[src/rtl/datapath_pkg.sv]
// datapath_pkg: shared widths and framer state encoding for the ALU datapath slice.
package datapath_pkg;
  localparam int DATA_WIDTH = 16;
  localparam int CSUM_WIDTH = DATA_WIDTH;
  typedef enum logic {DATA, CSUM} frame_state_t;
endpackage

[src/rtl/datapath_sync_fifo.sv]
// datapath_sync_fifo: first-word fall-through FIFO with registered occupancy.
module datapath_sync_fifo #(
  parameter int WIDTH = 16,
  parameter int DEPTH = 8
) (
  input  logic                   clk,
  input  logic                   rst,
  input  logic                   push,
  input  logic [WIDTH-1:0]       wdata,
  input  logic                   pop,
  output logic [WIDTH-1:0]       rdata,
  output logic                   full,
  output logic                   empty,
  output logic [$clog2(DEPTH):0] level
);
  localparam int AW = $clog2(DEPTH);
  logic [WIDTH-1:0] mem [DEPTH];
  logic [AW-1:0] wr_ptr, rd_ptr;
  logic do_push, do_pop;
  assign full = level == (AW+1)'(DEPTH);
  assign empty = level == '0;
  assign do_push = push && !full;
  assign do_pop = pop && !empty;
  assign rdata = mem[rd_ptr];
  always_ff @(posedge clk) begin
    if (do_push) mem[wr_ptr] <= wdata;
  end
  always_ff @(posedge clk or negedge rst) begin
    if (!rst) begin
      wr_ptr <= '0;
      rd_ptr <= '0;
      level <= '0;
    end else begin
      if (do_push) wr_ptr <= wr_ptr + AW'(1);
      if (do_pop) rd_ptr <= rd_ptr + AW'(1);
      level <= level + (AW+1)'(do_push) - (AW+1)'(do_pop);
    end
  end
endmodule

[src/rtl/datapath_result_framer.sv]
// datapath_result_framer: buffers datapath results and emits them in frames,
// each closed by a checksum word flagged with out_last.
module datapath_result_framer #(
  parameter int DATA_WIDTH = 16,
  parameter int DEPTH = 8,
  parameter int FRAME_LEN = 4,
  parameter int DROP_CNT_WIDTH = 8
) (
  input  logic                      clk,
  input  logic                      rst,
  input  logic [DATA_WIDTH-1:0]     in_data,
  input  logic                      in_valid,
  output logic [DATA_WIDTH-1:0]     out_data,
  output logic                      out_valid,
  output logic                      out_last,
  input  logic                      out_ready,
  output logic [$clog2(DEPTH):0]    fifo_level,
  output logic [DROP_CNT_WIDTH-1:0] drop_cnt,
  output logic                      overflow
);
  import datapath_pkg::*;
  localparam int CW = $clog2(FRAME_LEN) + 1;
  frame_state_t state;
  logic [DATA_WIDTH-1:0] head, checksum;
  logic [CW-1:0] word_cnt;
  logic full, empty, xfer, pop;
  datapath_sync_fifo #(.WIDTH(DATA_WIDTH), .DEPTH(DEPTH)) u_fifo (
    .clk(clk),
    .rst(rst),
    .push(in_valid),
    .wdata(in_data),
    .pop(pop),
    .rdata(head),
    .full(full),
    .empty(empty),
    .level(fifo_level)
  );
  assign out_valid = state == CSUM || !empty;
  assign out_last = state == CSUM;
  assign out_data = state == CSUM ? checksum : empty ? '0 : head;
  assign xfer = out_valid && out_ready;
  assign pop = xfer && state == DATA;
  // full is the registered level, so a same-cycle pop never rescues an incoming word
  always_ff @(posedge clk or negedge rst) begin
    if (!rst) begin
      state <= DATA;
      checksum <= '0;
      word_cnt <= '0;
      drop_cnt <= '0;
      overflow <= 1'b0;
    end else begin
      if (in_valid && full) begin
        overflow <= 1'b1;
        if (drop_cnt != '1) drop_cnt <= drop_cnt + DROP_CNT_WIDTH'(1);
      end
      if (pop) begin
        checksum <= checksum + head;
        word_cnt <= word_cnt + CW'(1);
        if (word_cnt == CW'(FRAME_LEN - 1)) state <= CSUM;
      end else if (xfer) begin
        checksum <= '0;
        word_cnt <= '0;
        state <= DATA;
      end
    end
  end
endmodule

[config.mk]
export PLATFORM = ihp-sg13g2
export DESIGN_NAME = datapath_result_framer
export DESIGN_NICKNAME = d
export VERILOG_FILES = /design/src/rtl/datapath_pkg.sv /design/src/rtl/datapath_sync_fifo.sv /design/src/rtl/datapath_result_framer.sv
export SDC_FILE = /design/constraint.sdc
export NUM_CORES = 1
export LEC_CHECK = 0
export ABC_CLOCK_PERIOD_IN_PS = 3000
export BUFFER_PORTS_ARGS = -buffer_cell sg13g2_buf_2
export CAP_MARGIN = 20
export CORE_ASPECT_RATIO = 1.1
export CORE_MARGIN = 24
export CORE_UTILIZATION = 45
export CTS_CLUSTER_DIAMETER = 80
export CTS_CLUSTER_SIZE = 8
export DETAILED_ROUTE_END_ITERATION = 7
export GPL_TIMING_DRIVEN = 0
export PLACE_DENSITY_LB_ADDON = 0.08
export SLEW_MARGIN = 20
export SYNTH_ARGS = -nofsm -noshare
export SYNTH_HDL_FRONTEND = slang
export SYNTH_HIERARCHICAL = 1
export SYNTH_SLANG_ARGS = --single-unit
[constraint.sdc]
create_clock -name clk -period 3 [get_ports clk]
set_clock_uncertainty 0.05 [all_clocks]
set_input_delay 0.15 -clock clk [delete_from_list [all_inputs] [get_ports clk]]
set_output_delay 0.15 -clock clk [all_outputs]
set_load 0.005 [all_outputs]
After elaboration in Yosys (flattened, before gate mapping):

Memories as Yosys holds them, arrays and structs flattened.
Index checks and enable logic that the tools add are counted.

* flip-flop bits (word level): 39
* memory bits (writable): 128
* input port bits: 20
* output and inout bits: 31
* word-level logic and storage cells: 44
* memories kept: 1

* $add $sub $neg: 7
* equality and inequality tests: 4
* muxes and demuxes: 11
* bitwise logic cells: 1
* reductions and logical operators: 12

Memories
* u_fifo.mem: depth 8, bits a word 16, rd ports 1, clocked after Yosys merged registers in 0, wr ports 1, RTL line datapath_sync_fifo.sv:17 `logic [WIDTH-1:0] mem [DEPTH];`

Operators by type and width (number)
* 16-bit two-way mux: 4
* 16-bit adder: 1
* 3-bit by 1-bit adder with 3-bit output, second input constant: 3
* 8-bit by 1-bit adder with 8-bit output, second input constant: 1
* 8-bit inequality test, second input constant: 1
* 3-bit two-way mux: 2
* 1-bit logical AND: 5
* 1-bit two-way mux: 5
* 4-bit by 1-bit adder with 4-bit output: 1
* 4-bit equality test, second input constant: 1
* 4-bit zero test: 1
* 2-bit AND reduction: 2
* 4-bit by 1-bit subtractor with 4-bit output: 1
* 3-bit by 2-bit equality test with 1-bit output, second input constant: 1
* 1-bit zero test: 2
* 2-bit inequality test, second input constant: 1
* 2-bit nonzero test: 1
* 1-bit logical OR: 1
* 1-bit inverter: 1

Longest topological paths before layout:

Gate-level depths: netlist of the first run.

* depth in word-level cells: 7
* depth in mapped cells: 15
* gate-level depth less buffers: 12

Modules after synthesis:

Netlist of the first run, hierarchy kept.

Modules (own cells, without submodules)
* datapath_sync_fifo: times used 1, cells each 417, area an instance 11875.2 µm², seq. area each 6760.5 µm²
* datapath_result_framer: times used 1, cells each 265, area an instance 3635.2 µm², seq. area each 1420.7 µm²

Least setup slack after synthesis of the first run:

OpenSTA, ideal clock, no wires.

* path kind: reg-to-reg
* start point: reg u_fifo.rd_ptr[1]
* end point: reg checksum[15]
* library setup time: 0.122 ns
* arrival: 2.118 ns
* required time: 2.828 ns
* setup slack: 0.710 ns
* stages on the path, launching flop included: 15
* path buffers: 2
* clock period less this slack: 2.290 ns
* cell sequence: dfrbpq_1 buf_2 buf_2 mux4_1 mux2_1 xnor2_1 nor4_1 and2_1 a221oi_1 or3_1 o21ai_1 a21oi_1 a21oi_2 nand4_1 nand4_1

* longest elaborated chain between the ends: 3

Ends and longest elaborated chain
* from (decl): RTL line datapath_sync_fifo.sv:18 `logic [AW-1:0] wr_ptr, rd_ptr;`
* from (signal assigned): RTL line datapath_sync_fifo.sv:35 `if (do_pop) rd_ptr <= rd_ptr + AW'(1);`
* memory read 8 x 16 bit
* net head[6]: RTL line datapath_result_framer.sv:24 `logic [DATA_WIDTH-1:0] head, checksum;`
* 16-bit adder: RTL line datapath_result_framer.sv:57 `checksum <= checksum + head;`
* 16-bit two-way mux: RTL line datapath_result_framer.sv:56 `if (pop) begin`
* to (signal assigned): RTL line datapath_result_framer.sv:57
* to (decl): RTL line datapath_result_framer.sv:24

The timed path passes the listed nets, and every way through them passes these cells.
A chain may end at the register's enable or synchronous reset.

Final worst setup path of the first run:

* start point: reg u_fifo.rd_ptr[1]
* end point: reg checksum[9]

The elaborated chain is that of the path after synthesis.

==> results of run 1 <==
## logic make-up (layout without fill, tap and decap cells)
logic type / count (synthesis) / count (layout) / share of synthesized area, %
other: 1 / 128 / 0.0468
and+or+nand+nor: 123 / 123 / 6.98
muxes: 177 / 177 / 24.9
buffers and inverters: 89 / 215 / 6.27
AOI/OAI and AO/OA: 99 / 99 / 6.62
DFF: 167 / 167 / 52.7
xor gates and xnor gates: 26 / 26 / 2.43
## per-stage QoR
| step | cells | cell area, µm² |
|---|---|---|
| after global placement | 843 | 16700 |
| after detailed placement | 874 | 17000 |
| after CTS | 935 | 18600 |
| final | 935 | 18600 |
| after floorplan | 809 | 16400 |
| after global routing | 935 | 18600 |
## final cells by class
class / count / area, µm² / area share [%]
buffer: 57 / 798 / 4.29
clock buffer: 49 / 1500 / 8.08
clock inverter: 7 / 38.1 / 0.205
inverter: 32 / 174 / 0.935
multi-input combinational: 425 / 6350 / 34.1
sequential: 167 / 8180 / 43.9
tie: 128 / 929 / 4.99
timing repair buffer: 70 / 644 / 3.46
## how the worst min path moves through the flow
stage	startpoint	end	slack, ps	cells after the start
final	in_data[3]	u_fifo/mem[7][3]	20	2
after global routing	in_data[13]	u_fifo/mem[2][13]	3	2
after CTS	in_data[8]	u_fifo/mem[7][8]	4	2
after detailed placement	overflow	overflow	230	1
after global placement	overflow	overflow	230	1
after floorplan	rst	checksum[0]	200	0
## power by group through the flow
stage / clock network [µW] / logic, µW / registers, µW
finish: 2320 / 4030 / 4900
global placement: 0 / 3860 / 4870
global route: 2450 / 4430 / 4990
CTS: 2350 / 4050 / 4910
floorplan: 0 / 3000 / 4780
detailed placement: 0 / 4030 / 4930
## repair_timing
action	CTS	global route
endpoints found under the setup margin	2	3
gates cloned	0	0
hold buffers	5	0
endpoints found under the hold margin	7	0
resized for setup	2	9
## per-layer routing
layer	routed length (µm)	GRT usage, %	vias up
Metal1	-	-	2975
Metal2	15300	18.0	2683
Metal3	13000	11.4	89
Metal4	461	0	0
Metal5	0	0	-
## flip-flops by register name (all words and copies together), names as in the netlist
| register | flops |
|---|---|
| u_fifo/mem | 128 |
| checksum | 16 |
| drop_cnt | 8 |
| u_fifo/level | 4 |
| u_fifo/rd_ptr | 3 |
| u_fifo/wr_ptr | 3 |
| word_cnt | 3 |
| out_last | 1 |
| overflow | 1 |
## cells in the final DEF (no fill, tap or decap), types with 2 or more instances in the layout
cell type / n
sg13g2_nor4_1: 2
sg13g2_nand4_1: 6
sg13g2_or3_1: 6
sg13g2_inv_1: 39
sg13g2_and3_1: 3
sg13g2_buf_16: 19
sg13g2_mux4_1: 32
sg13g2_nand2b_1: 7
sg13g2_buf_4: 5
sg13g2_o21ai_1: 37
sg13g2_nor2_1: 26
sg13g2_buf_8: 48
sg13g2_and2_1: 5
sg13g2_a21o_1: 10
sg13g2_xor2_1: 8
sg13g2_a21oi_2: 3
sg13g2_nand3_1: 9
sg13g2_a221oi_1: 5
sg13g2_dfrbpq_1: 167
sg13g2_a22oi_1: 24
sg13g2_tiehi: 128
sg13g2_dlygate4sd3_1: 5
sg13g2_or2_1: 4
sg13g2_mux2_1: 137
sg13g2_nand3b_1: 5
sg13g2_buf_1: 55
sg13g2_xnor2_1: 18
sg13g2_mux2_2: 8
sg13g2_nor3_1: 5
sg13g2_buf_2: 44
sg13g2_nand2_1: 39
sg13g2_a21oi_1: 19
## critical path, cell delays in order (launching register included)
cell             delay, ps
sg13g2_dfrbpq_1        170
sg13g2_buf_2           170
sg13g2_buf_2           170
sg13g2_buf_4           200
sg13g2_mux4_1          260
sg13g2_mux2_1          200
sg13g2_a22oi_1         140
sg13g2_o21ai_1         120
sg13g2_a21o_2          200
sg13g2_a21o_1          140
sg13g2_a21oi_1         130
sg13g2_a21oi_1         130
sg13g2_a221oi_1        150
sg13g2_o21ai_1         120
sg13g2_a21o_1          130
sg13g2_a22oi_1          70
==> impl_summary.txt, run 1 <==
----------------------------------------------------
[CTS]
  Clock slew at the register clock pins of the worst setup and hold paths ... ~30 ps
  Number of buffers on the longest clock path ... 3
  Number of clock sinks ... 167
  Count of H-tree levels built during CTS ... 5
  Clock latency at the later pin of the worst-skew pair ... 370 ps
  Root buffer cell ... sg13g2_buf_8
  CTS tree ... built
  Number of clock buffers inserted by TritonCTS ... 49
  Number of setup buffers added after CTS ... 0

[Logic synthesis]
  Mapped Area ... roughly 0.016 mm²
  Fraction of post-synthesis cell area in the top cell type by area ... 52.7%
  Synth Register Bits ... 167
  Leading area contributor after synthesis ... sg13g2_dfrbpq_1
  Dominant cells by area after synthesis ... sg13g2_dfrbpq_1 53%, sg13g2_mux2_1 16%, sg13g2_mux4_1 7.9%, sg13g2_buf_8 2.3%, sg13g2_o21ai_1 2.2%
  Synth Warn # ... 4
  Count leader, synth ... sg13g2_dfrbpq_1
  Count of unique library cells instantiated by Yosys ... 38
  Dominant synthesized flop cell ... sg13g2_dfrbpq_1
  Synthesized area divided by synthesized cell count ... 22.7 µm²
  Register area share after synthesis ... 52.7%
  Mapped Cells ... 682
  Most numerous cell types in the synthesized netlist ... 167 x sg13g2_dfrbpq_1, 138 x sg13g2_mux2_1, 39 x sg13g2_nand2_1, 37 x sg13g2_o21ai_1

[Floorplan]
  Number of top-level pins ... 51
  Die area ... 0.0546 mm²
  Well-Tap Cells ... 0
  Starting density of the core ... a little under half
  Vert. Die Dim ... 243 µm
  Row cnt ... 50
  Chip width ... 225 µm
  Area of the core region ... 0.0334 mm²

[Power and ir drop]
  Leakage power of the design ... 1.06 µW
  Total design power ... roughly 11,000 µW
  Int Power ... ~8000 µW
  Switch share ... between 20% and 30%
  Worst IR Drop VDD ... 0.00883 V
  Clock Power Share ... 20.6%
  Sw power ... 3020 µW
  Combinational share of power ... 35.8%
  Sequential share of power ... 43.6%
  Total power divided by cell area ... 604 mW/mm²

[Cells and area]
  Filler cell count in the final layout ... 1,718
  Share of the core filled with cells ... between 50% and 60%
  Area growth from synthesis to layout ... 20.0%
  Final-stage net count ... 950
  Antenna diode count ... 0
  Fraction of layout instances using a drive strength above 1 ... between 10% and 20%

[Setup path]
  Type of the setup path with the least slack ... flip-flop to flip-flop
  Kind of capture point of the worst setup path ... flip-flop
  Data arrival at the endpoint of the critical path ... 2890 ps
  Count of cells along the worst register-to-register path ... 15
  Startpoint of the worst register-to-register path ... u_fifo/rd_ptr[1]
  Critical Path Source ... u_fifo/rd_ptr[1]
  Biggest fanout along the worst timing path ... 8
  Endpoint required time on the critical path ... roughly 3200 ps
  Worst flop-to-flop path endpoint ... checksum[9]
  CP endpoint ... checksum[9]
  Setup crit start kind ... flip-flop
  Worst reg2reg setup slack ... 300 ps

[STA]
  Slew headroom ... 78.7%
  Crit share post-route ... between 90% and 100%
  Achievable Freq ... 370 MHz
  Worst hold slack after final layout ... 24.0 ps
  Setup repair after global routing missed its margin ... no
  Pins Over Slew Limit ... 0
  Final worst slack ... 299 ps
  Worst-Margin Slew ... roughly 530 ps
  Setup TNS ... 0 ps
  Max-fanout violation count ... 1
  Final-report setup violation count ... 0
  Minimum clock period after layout ... 2700 ps
  Final hold viol count ... 0

[Routing]
  Sum of routed wire length over all layers ... 28,700 µm
  Antenna Violating Nets Remaining ... 0
  Detailed-router iteration count before antenna repair ... 4
  Mean number of vias per cell ... 6.15
  Detailed router's first-iteration violation count ... 280
  Remaining routing DRC violations ... 0
  Routed wire length per instance ... 30.7 µm
  Vias post-DR ... ~5,700

[Status]
  Run status ... finished with violations
  Failing checks ... fanout limit

[Global routing]
  Total routing resource utilization after global routing ... 7.15%
  Maximum number of pins on one net before global-route repair ... 17
  First-pass GRT wire length ... 44,300 µm
  Vias in the first global route ... 6,174
  Total congestion overflow ... 0
  Number of antenna violations at the first check in global routing ... 0

[Placed design]
  Final weighted congestion in routability-driven placement ... 0.520
  Number of input and output port buffers inserted ... 34
  Sum of net half-perimeters after detailed placement ... 21,700 µm
  Post-place setup slack ... -38.6 ps

[Job]
  Max-Cap Viols ... 0

[Hold path]
  Worst hold path class ... primary input to flip-flop

----------------------------------------------------
(Power assumes the default switching activity.)
==> inputs of run 2 (changes only) <==
CORE_UTILIZATION = 39   (was 45)
==> run 2 against run 1 <==
The run still ends with fanout limit unresolved. Largest cell class unchanged. Highest routed layer is now Metal5. First-iteration DRC count shrank 21%. Via count fell by 1.1%. Clock-buffer cell count stayed put.
==> impl_summary.txt, run 2 (synthesis results as in run 1) <==
----------------------------------------------------
[STA]
  Final worst slack ... 173 ps
  Crit share post-route ... between 90% and 100%
  Max-fanout violation count ... 1
  Final-report setup violation count ... 0
  Worst-Margin Slew ... 513 ps
  Slew headroom ... 79.5%
  Achievable Freq ... 354 MHz
  Final hold viol count ... 0
  Pins Over Slew Limit ... 0
  Minimum clock period after layout ... 2830 ps
  Setup repair after global routing missed its margin ... no

[Placed design]
  Sum of net half-perimeters after detailed placement ... around 22,000 µm
  Final weighted congestion in routability-driven placement ... 0.516
  Placed instance area ... 0.0170 mm²
  Number of input and output port buffers inserted ... 34
  Cell count after placement ... 873
  Post-place setup slack ... -26.7 ps

[Cells and area]
  Number of non-filler instances in the completed layout ... about 940
  Area growth from synthesis to layout ... 20.0%
  Antenna diode count ... 0
  Most common library cell in the layout ignoring fill and taps ... sg13g2_dfrbpq_1
  Commonest non-fill, non-tap cells in the layout ... 167 x sg13g2_dfrbpq_1, 138 x sg13g2_mux2_1, 128 x sg13g2_tiehi
  Max FFs per register ... 128
  Filler cell count in the final layout ... approximately 2,200
  Total non-filler cell area in the finished layout ... about 0.019 mm²
  Biggest regs ... u_fifo/mem (128), checksum (16), drop_cnt (8)
  Largest reg by FF count ... u_fifo/mem
  Fraction of layout instances using a drive strength above 1 ... around 14%
  Final-stage net count ... between 900 and 1,000

[Floorplan]
  Die area ... 0.0612 mm²
  Starting density of the core ... between 30 and 40%
  Chip width ... 238 µm
  Well-Tap Cells ... 0
  Area of the core region ... roughly 0.039 mm²
  Number of top-level pins ... 51
  Vert. Die Dim ... 257 µm
  Row cnt ... 54

[Setup path]
  Setup crit start kind ... flip-flop
  Biggest fanout along the worst timing path ... 8
  Data arrival at the endpoint of the critical path ... 3030 ps
  Critical Path, Cell by Cell ... buf_2 -> buf_2 -> buf_2 -> mux4_1 -> mux2_1 -> buf_8 -> nand3_1 -> nand4_1 -> a21o_2 -> a21o_1 -> a21oi_1 -> a21oi_1 -> a221oi_1 -> o21ai_1 -> a21o_1 -> a22oi_1
  Kind of capture point of the worst setup path ... flip-flop
  Cell type of the slowest stage on the worst timing path ... sg13g2_mux4_1
  Biggest cell delay along the critical path ... 300 ps
  Critical path buffer and inverter count ... 4
  Dominant delay contributor by cell family on the critical path ... compound AO/OA/AOI/OAI gates
  Type of the setup path with the least slack ... flip-flop to flip-flop
  Top cell by count, worst path ... sg13g2_buf_2
  Endpoint required time on the critical path ... 3200 ps

[CTS]
  Root buffer cell ... sg13g2_buf_8
  CTS tree ... built
  Clock slew at the register clock pins of the worst setup and hold paths ... 30 ps
  Number of clock sinks ... 167
  Number of setup buffers added after CTS ... 0
  Clock latency at the later pin of the worst-skew pair ... 370 ps
  Number of clock buffers inserted by TritonCTS ... 49
  Count of H-tree levels built during CTS ... 5
  Number of buffers on the longest clock path ... 3

[Global routing]
  Total routing resource utilization after global routing ... 6.84%
  Vias in the first global route ... 6,291
  Maximum number of pins on one net before global-route repair ... 17
  Number of antenna violations at the first check in global routing ... 0
  Total congestion overflow ... 0
  First-pass GRT wire length ... 46,900 µm

[Routing]
  Vias post-DR ... between 5,000 and 6,000
  Detailed-router iteration count before antenna repair ... 4
  Wire length on Metal2 ... 16,200 µm
  Antenna Violating Nets Remaining ... 0
  Routed wire length per instance ... 32.7 µm
  Mean number of vias per cell ... 6.08
  Metal4 wire len ... 252 µm
  Remaining routing DRC violations ... 0
  Top metal layer carrying routed signals ... Metal5
  Sum of routed wire length over all layers ... roughly 31,000 µm
  Detailed router's first-iteration violation count ... between 200 and 250
  Metal3 wire length ... 14,100 µm

[Power and ir drop]
  Leakage power of the design ... 1.39 µW
  Total power divided by cell area ... between 600 and 700 mW/mm²
  Worst IR Drop VDD ... 0.0119 V

[Status]
  Failing checks ... fanout limit
  Run status ... finished with violations

[Job]
  Max-Cap Viols ... 0

[Hold path]
  Worst hold path class ... primary input to flip-flop

----------------------------------------------------
-- run 2: cell count changes in the layout (fill, tap and decap cells not counted), sizes merged --
cell,change
buf,-1
dlygate4sd3,+1
-- run 2: worst paths after layout --
path / from / end / slack, ps / cells past startpoint
setup / recovery: u_fifo/rd_ptr[1] / checksum[9] / 170 / 16
hold / removal: in_data[4] / u_fifo/mem[2][4] / 20 / 2
setup reg to reg: u_fifo/rd_ptr[1] / checksum[9] / 170 / 16
hold reg to reg: overflow / overflow / 230 / 1
max in group asynchronous: rst / u_fifo/level[2] / 2270 / 4
min in group asynchronous: rst / u_fifo/level[0] / 100 / 2
-- run 2: what timing repair did --
action                                  in CTS  in global routing
endpoints found under the setup margin       2                  5
hold endpoints to repair                    18                  0
pin swaps                                    0                  0
gates cloned                                 0                  0
hold buffers                                 6                  0
gates resized for setup                      2                  6
-- run 2: metal layers --
metal	track usage (%)	vias up
Metal5	0	-
Metal4	0	2
Metal3	11.4	45
Metal2	16.5	2650
Metal1	-	2984
-- run 2: layout make-up --
cell class | count | area [µm²] | area share [%]
buffer | 57 | 798 | 4.29
clock buffer | 49 | 1500 | 8.08
multi-input combinational | 425 | 6350 | 34.1
tie | 128 | 929 | 4.99
clock inverter | 7 | 38.1 | 0.205
sequential | 167 | 8180 | 43.9
inverter | 32 | 174 | 0.936
timing repair buffer | 70 | 642 | 3.45
-- run 2: power by group --
group	switching, µW	total (µW)	internal, µW
logic	1890	4030	2140
clock network	746	2340	1590
registers	412	4900	4490
total	3050	11300	8220
-- run 2: through the flow --
stage                     hold WS [ps]  utilization (%)  power, µW  TNS, ps
final                             15.4             48.0      11300        0
after global routing              2.62             48.0      11900        0
after CTS                        0.259             47.9      11400        0
after detailed placement           225             43.7       8990    -26.7
after global placement             227             43.1       8770        0
after floorplan                    197                -       7780        0
==> inputs of run 3 (changes only) <==
BUFFER_PORTS_ARGS = -buffer_cell sg13g2_buf_4   (was -buffer_cell sg13g2_buf_2)
==> run 3 against run 2 <==
The run still ends with fanout limit unresolved. Clock power is essentially flat. Worst setup slack gained 37 ps. Hold slack gained 5.4 ps. Register-to-register slack gained 40 ps. Wire length is essentially flat. Via count grew 0.55%. Sequential share of layout area shrank 0.50 points. Final area grew 1.1%. Clock-buffer cell count is the same. Maximum frequency grew 1.3%. Critical path depth shrank 1. Critical path type unchanged. Highest routed layer unchanged.
==> impl_summary.txt, run 3 (synthesis results as in run 1) <==
----------------------------------------------------
[Global routing]
  Maximum number of pins on one net before global-route repair ... 17
  Vias in the first global route ... 6,347
  First-pass GRT wire length ... 46,700 µm
  Total routing resource utilization after global routing ... between 6 and 7%
  Total congestion overflow ... 0
  Number of antenna violations at the first check in global routing ... 0

[STA]
  Crit share post-route ... 93.0%
  Worst-Margin Slew ... around 570 ps
  Minimum clock period after layout ... roughly 2800 ps
  Setup repair after global routing missed its margin ... no
  Final-report setup violation count ... 0
  Final hold viol count ... 0
  Slew headroom ... 77.4%
  Max-fanout violation count ... 1
  Pins Over Slew Limit ... 0
  Achievable Freq ... ~360 MHz

[Routing]
  Detailed-router iteration count before antenna repair ... 4
  Metal4 wire len ... 266 µm
  Top metal layer carrying routed signals ... Metal5
  Wire length on Metal2 ... between 15,000 and 20,000 µm
  Detailed router's first-iteration violation count ... 266
  Metal3 wire length ... between 10,000 and 15,000 µm
  Vias post-DR ... around 5,700
  Mean number of vias per cell ... 6.10
  Sum of routed wire length over all layers ... approximately 30,000 µm
  Antenna Violating Nets Remaining ... 0
  Routed wire length per instance ... between 30 and 40 µm
  Remaining routing DRC violations ... 0

[CTS]
  CTS tree ... built
  Number of buffers on the longest clock path ... 3
  Number of setup buffers added after CTS ... 0
  Clock slew at the register clock pins of the worst setup and hold paths ... 30 ps
  Number of clock sinks ... 167
  Clock latency at the later pin of the worst-skew pair ... 370 ps
  Number of clock buffers inserted by TritonCTS ... 49
  Root buffer cell ... sg13g2_buf_8
  Count of H-tree levels built during CTS ... 5

[Setup path]
  Critical Path, Cell by Cell ... buf_2 -> buf_2 -> buf_2 -> mux4_1 -> mux2_1 -> xnor2_1 -> nor4_1 -> and2_1 -> a221oi_1 -> or3_1 -> o21ai_1 -> a21oi_1 -> a21oi_2 -> nand4_1 -> nand4_1
  Endpoint required time on the critical path ... 3200 ps
  Biggest fanout along the worst timing path ... 8
  Kind of capture point of the worst setup path ... flip-flop
  Data arrival at the endpoint of the critical path ... around 3000 ps
  Biggest cell delay along the critical path ... around 290 ps
  Setup crit start kind ... flip-flop
  Top cell by count, worst path ... sg13g2_buf_2
  Cell type of the slowest stage on the worst timing path ... sg13g2_mux4_1
  Type of the setup path with the least slack ... flip-flop to flip-flop

[Floorplan]
  Well-Tap Cells ... 0
  Starting density of the core ... 40.0%
  Area of the core region ... ~0.039 mm²
  Die area ... 0.0612 mm²
  Chip width ... 238 µm
  Number of top-level pins ... 51
  Row cnt ... 54
  Vert. Die Dim ... approximately 260 µm

[Placed design]
  Final weighted congestion in routability-driven placement ... 0.513
  Placed instance area ... 0.0171 mm²
  Sum of net half-perimeters after detailed placement ... between 20,000 and 25,000 µm
  Number of input and output port buffers inserted ... 34

[Power and ir drop]
  Combinational share of power ... 36.7%
  Worst IR Drop VDD ... 0.00651 V
  Sequential share of power ... 42.9%
  Total power divided by cell area ... 607 mW/mm²
  Leakage power of the design ... 1.39 µW
  Sw power ... 3070 µW
  Int Power ... 8350 µW
  Clock Power Share ... 20.4%
  Switch share ... 26.9%

[Cells and area]
  Largest reg by FF count ... u_fifo/mem
  Filler cell count in the final layout ... 2,140
  Biggest regs ... u_fifo/mem (128), checksum (16), drop_cnt (8)
  Area growth from synthesis to layout ... 21.4%
  Final-stage net count ... 952
  Most common library cell in the layout ignoring fill and taps ... sg13g2_dfrbpq_1
  Commonest non-fill, non-tap cells in the layout ... 167 x sg13g2_dfrbpq_1, 138 x sg13g2_mux2_1, 128 x sg13g2_tiehi
  Antenna diode count ... 0
  Share of the core filled with cells ... approximately half
  Fraction of layout instances using a drive strength above 1 ... 14.0%
  Total non-filler cell area in the finished layout ... 0.0188 mm²
  Max FFs per register ... 128

[Job]
  Max-Cap Viols ... 0

[Status]
  Failing checks ... fanout limit
  Run status ... finished with violations

[Hold path]
  Worst hold path class ... primary input to flip-flop

----------------------------------------------------
==> run 3: changes by cell type in the layout (fill, tap and decap cells not counted), sizes merged <==
cell,before,now
dlygate4sd3,6,8
==> run 3: final cells by class <==
class / instances / area [µm²] / share of cell area (%)
plain buffers: 57 / 798 / 4.24
multi-input cells: 425 / 6350 / 33.7
flip-flops and latches: 167 / 8180 / 43.4
clock buffers: 49 / 1500 / 7.99
tie cells: 128 / 929 / 4.93
inverters: 32 / 174 / 0.925
clock inverters: 7 / 38.1 / 0.202
repair buffers: 72 / 855 / 4.54
==> run 3: worst max-delay path, delay by kind of cell (launching register included) <==
kind	cells	cell delay [ps]
simple gates	5	750
buf+inv	3	600
mux	2	510
compound gates	4	440
flops	1	170
xor+xnor	1	130
==> run 3: path summary, 6_finish.rpt <==
kind | start | endpoint | slack (ps) | cells past startpoint
setup / recovery | u_fifo/rd_ptr[1] | checksum[15] | 210 | 15
hold / removal | in_data[12] | u_fifo/mem[7][12] | 20 | 2
setup reg to reg | u_fifo/rd_ptr[1] | checksum[15] | 210 | 15
hold reg to reg | overflow | overflow | 230 | 1
max in group asynchronous | rst | drop_cnt[0] | 2290 | 4
min in group asynchronous | rst | checksum[1] | 90 | 2
==> run 3: timing repair <==
item	in CTS	in global routing
hold endpoints to repair	3	18
endpoints found under the setup margin	1	5
resized for setup	1	6
hold buffers	2	6
==> run 3: power groups by stage <==
stage	Combinational, µW	Sequential [µW]	Clock (µW)
after floorplan	3000	4780	0
after global placement	4040	4880	0
after detailed placement	4210	4930	0
after CTS	4240	4910	2360
after global routing	4620	4990	2460
final	4190	4900	2330
==> run 3: metrics by stage <==
| step | setup TNS (ps) | worst slack, ps | power, µW | hold slack, ps | instances |
|---|---|---|---|---|---|
| after global placement | 0 | 293 | 8920 | 230 | 843 |
| after floorplan | 0 | 710 | 7780 | 197 | 809 |
| after CTS | 0 | 11.4 | 11500 | 0.0224 | 931 |
| after detailed placement | -21.6 | -21.6 | 9140 | 227 | 873 |
| after global routing | 0 | 22.5 | 12100 | 0.374 | 937 |
| final | 0 | 210 | 11400 | 20.8 | 937 |
==> run 3: routing by layer <==
layer / GRT usage [%] / vias to the layer above
Metal5: 0 / -
Metal2: 16.3 / 2665
Metal4: 0 / 2
Metal1: - / 2984
Metal3: 11.4 / 61
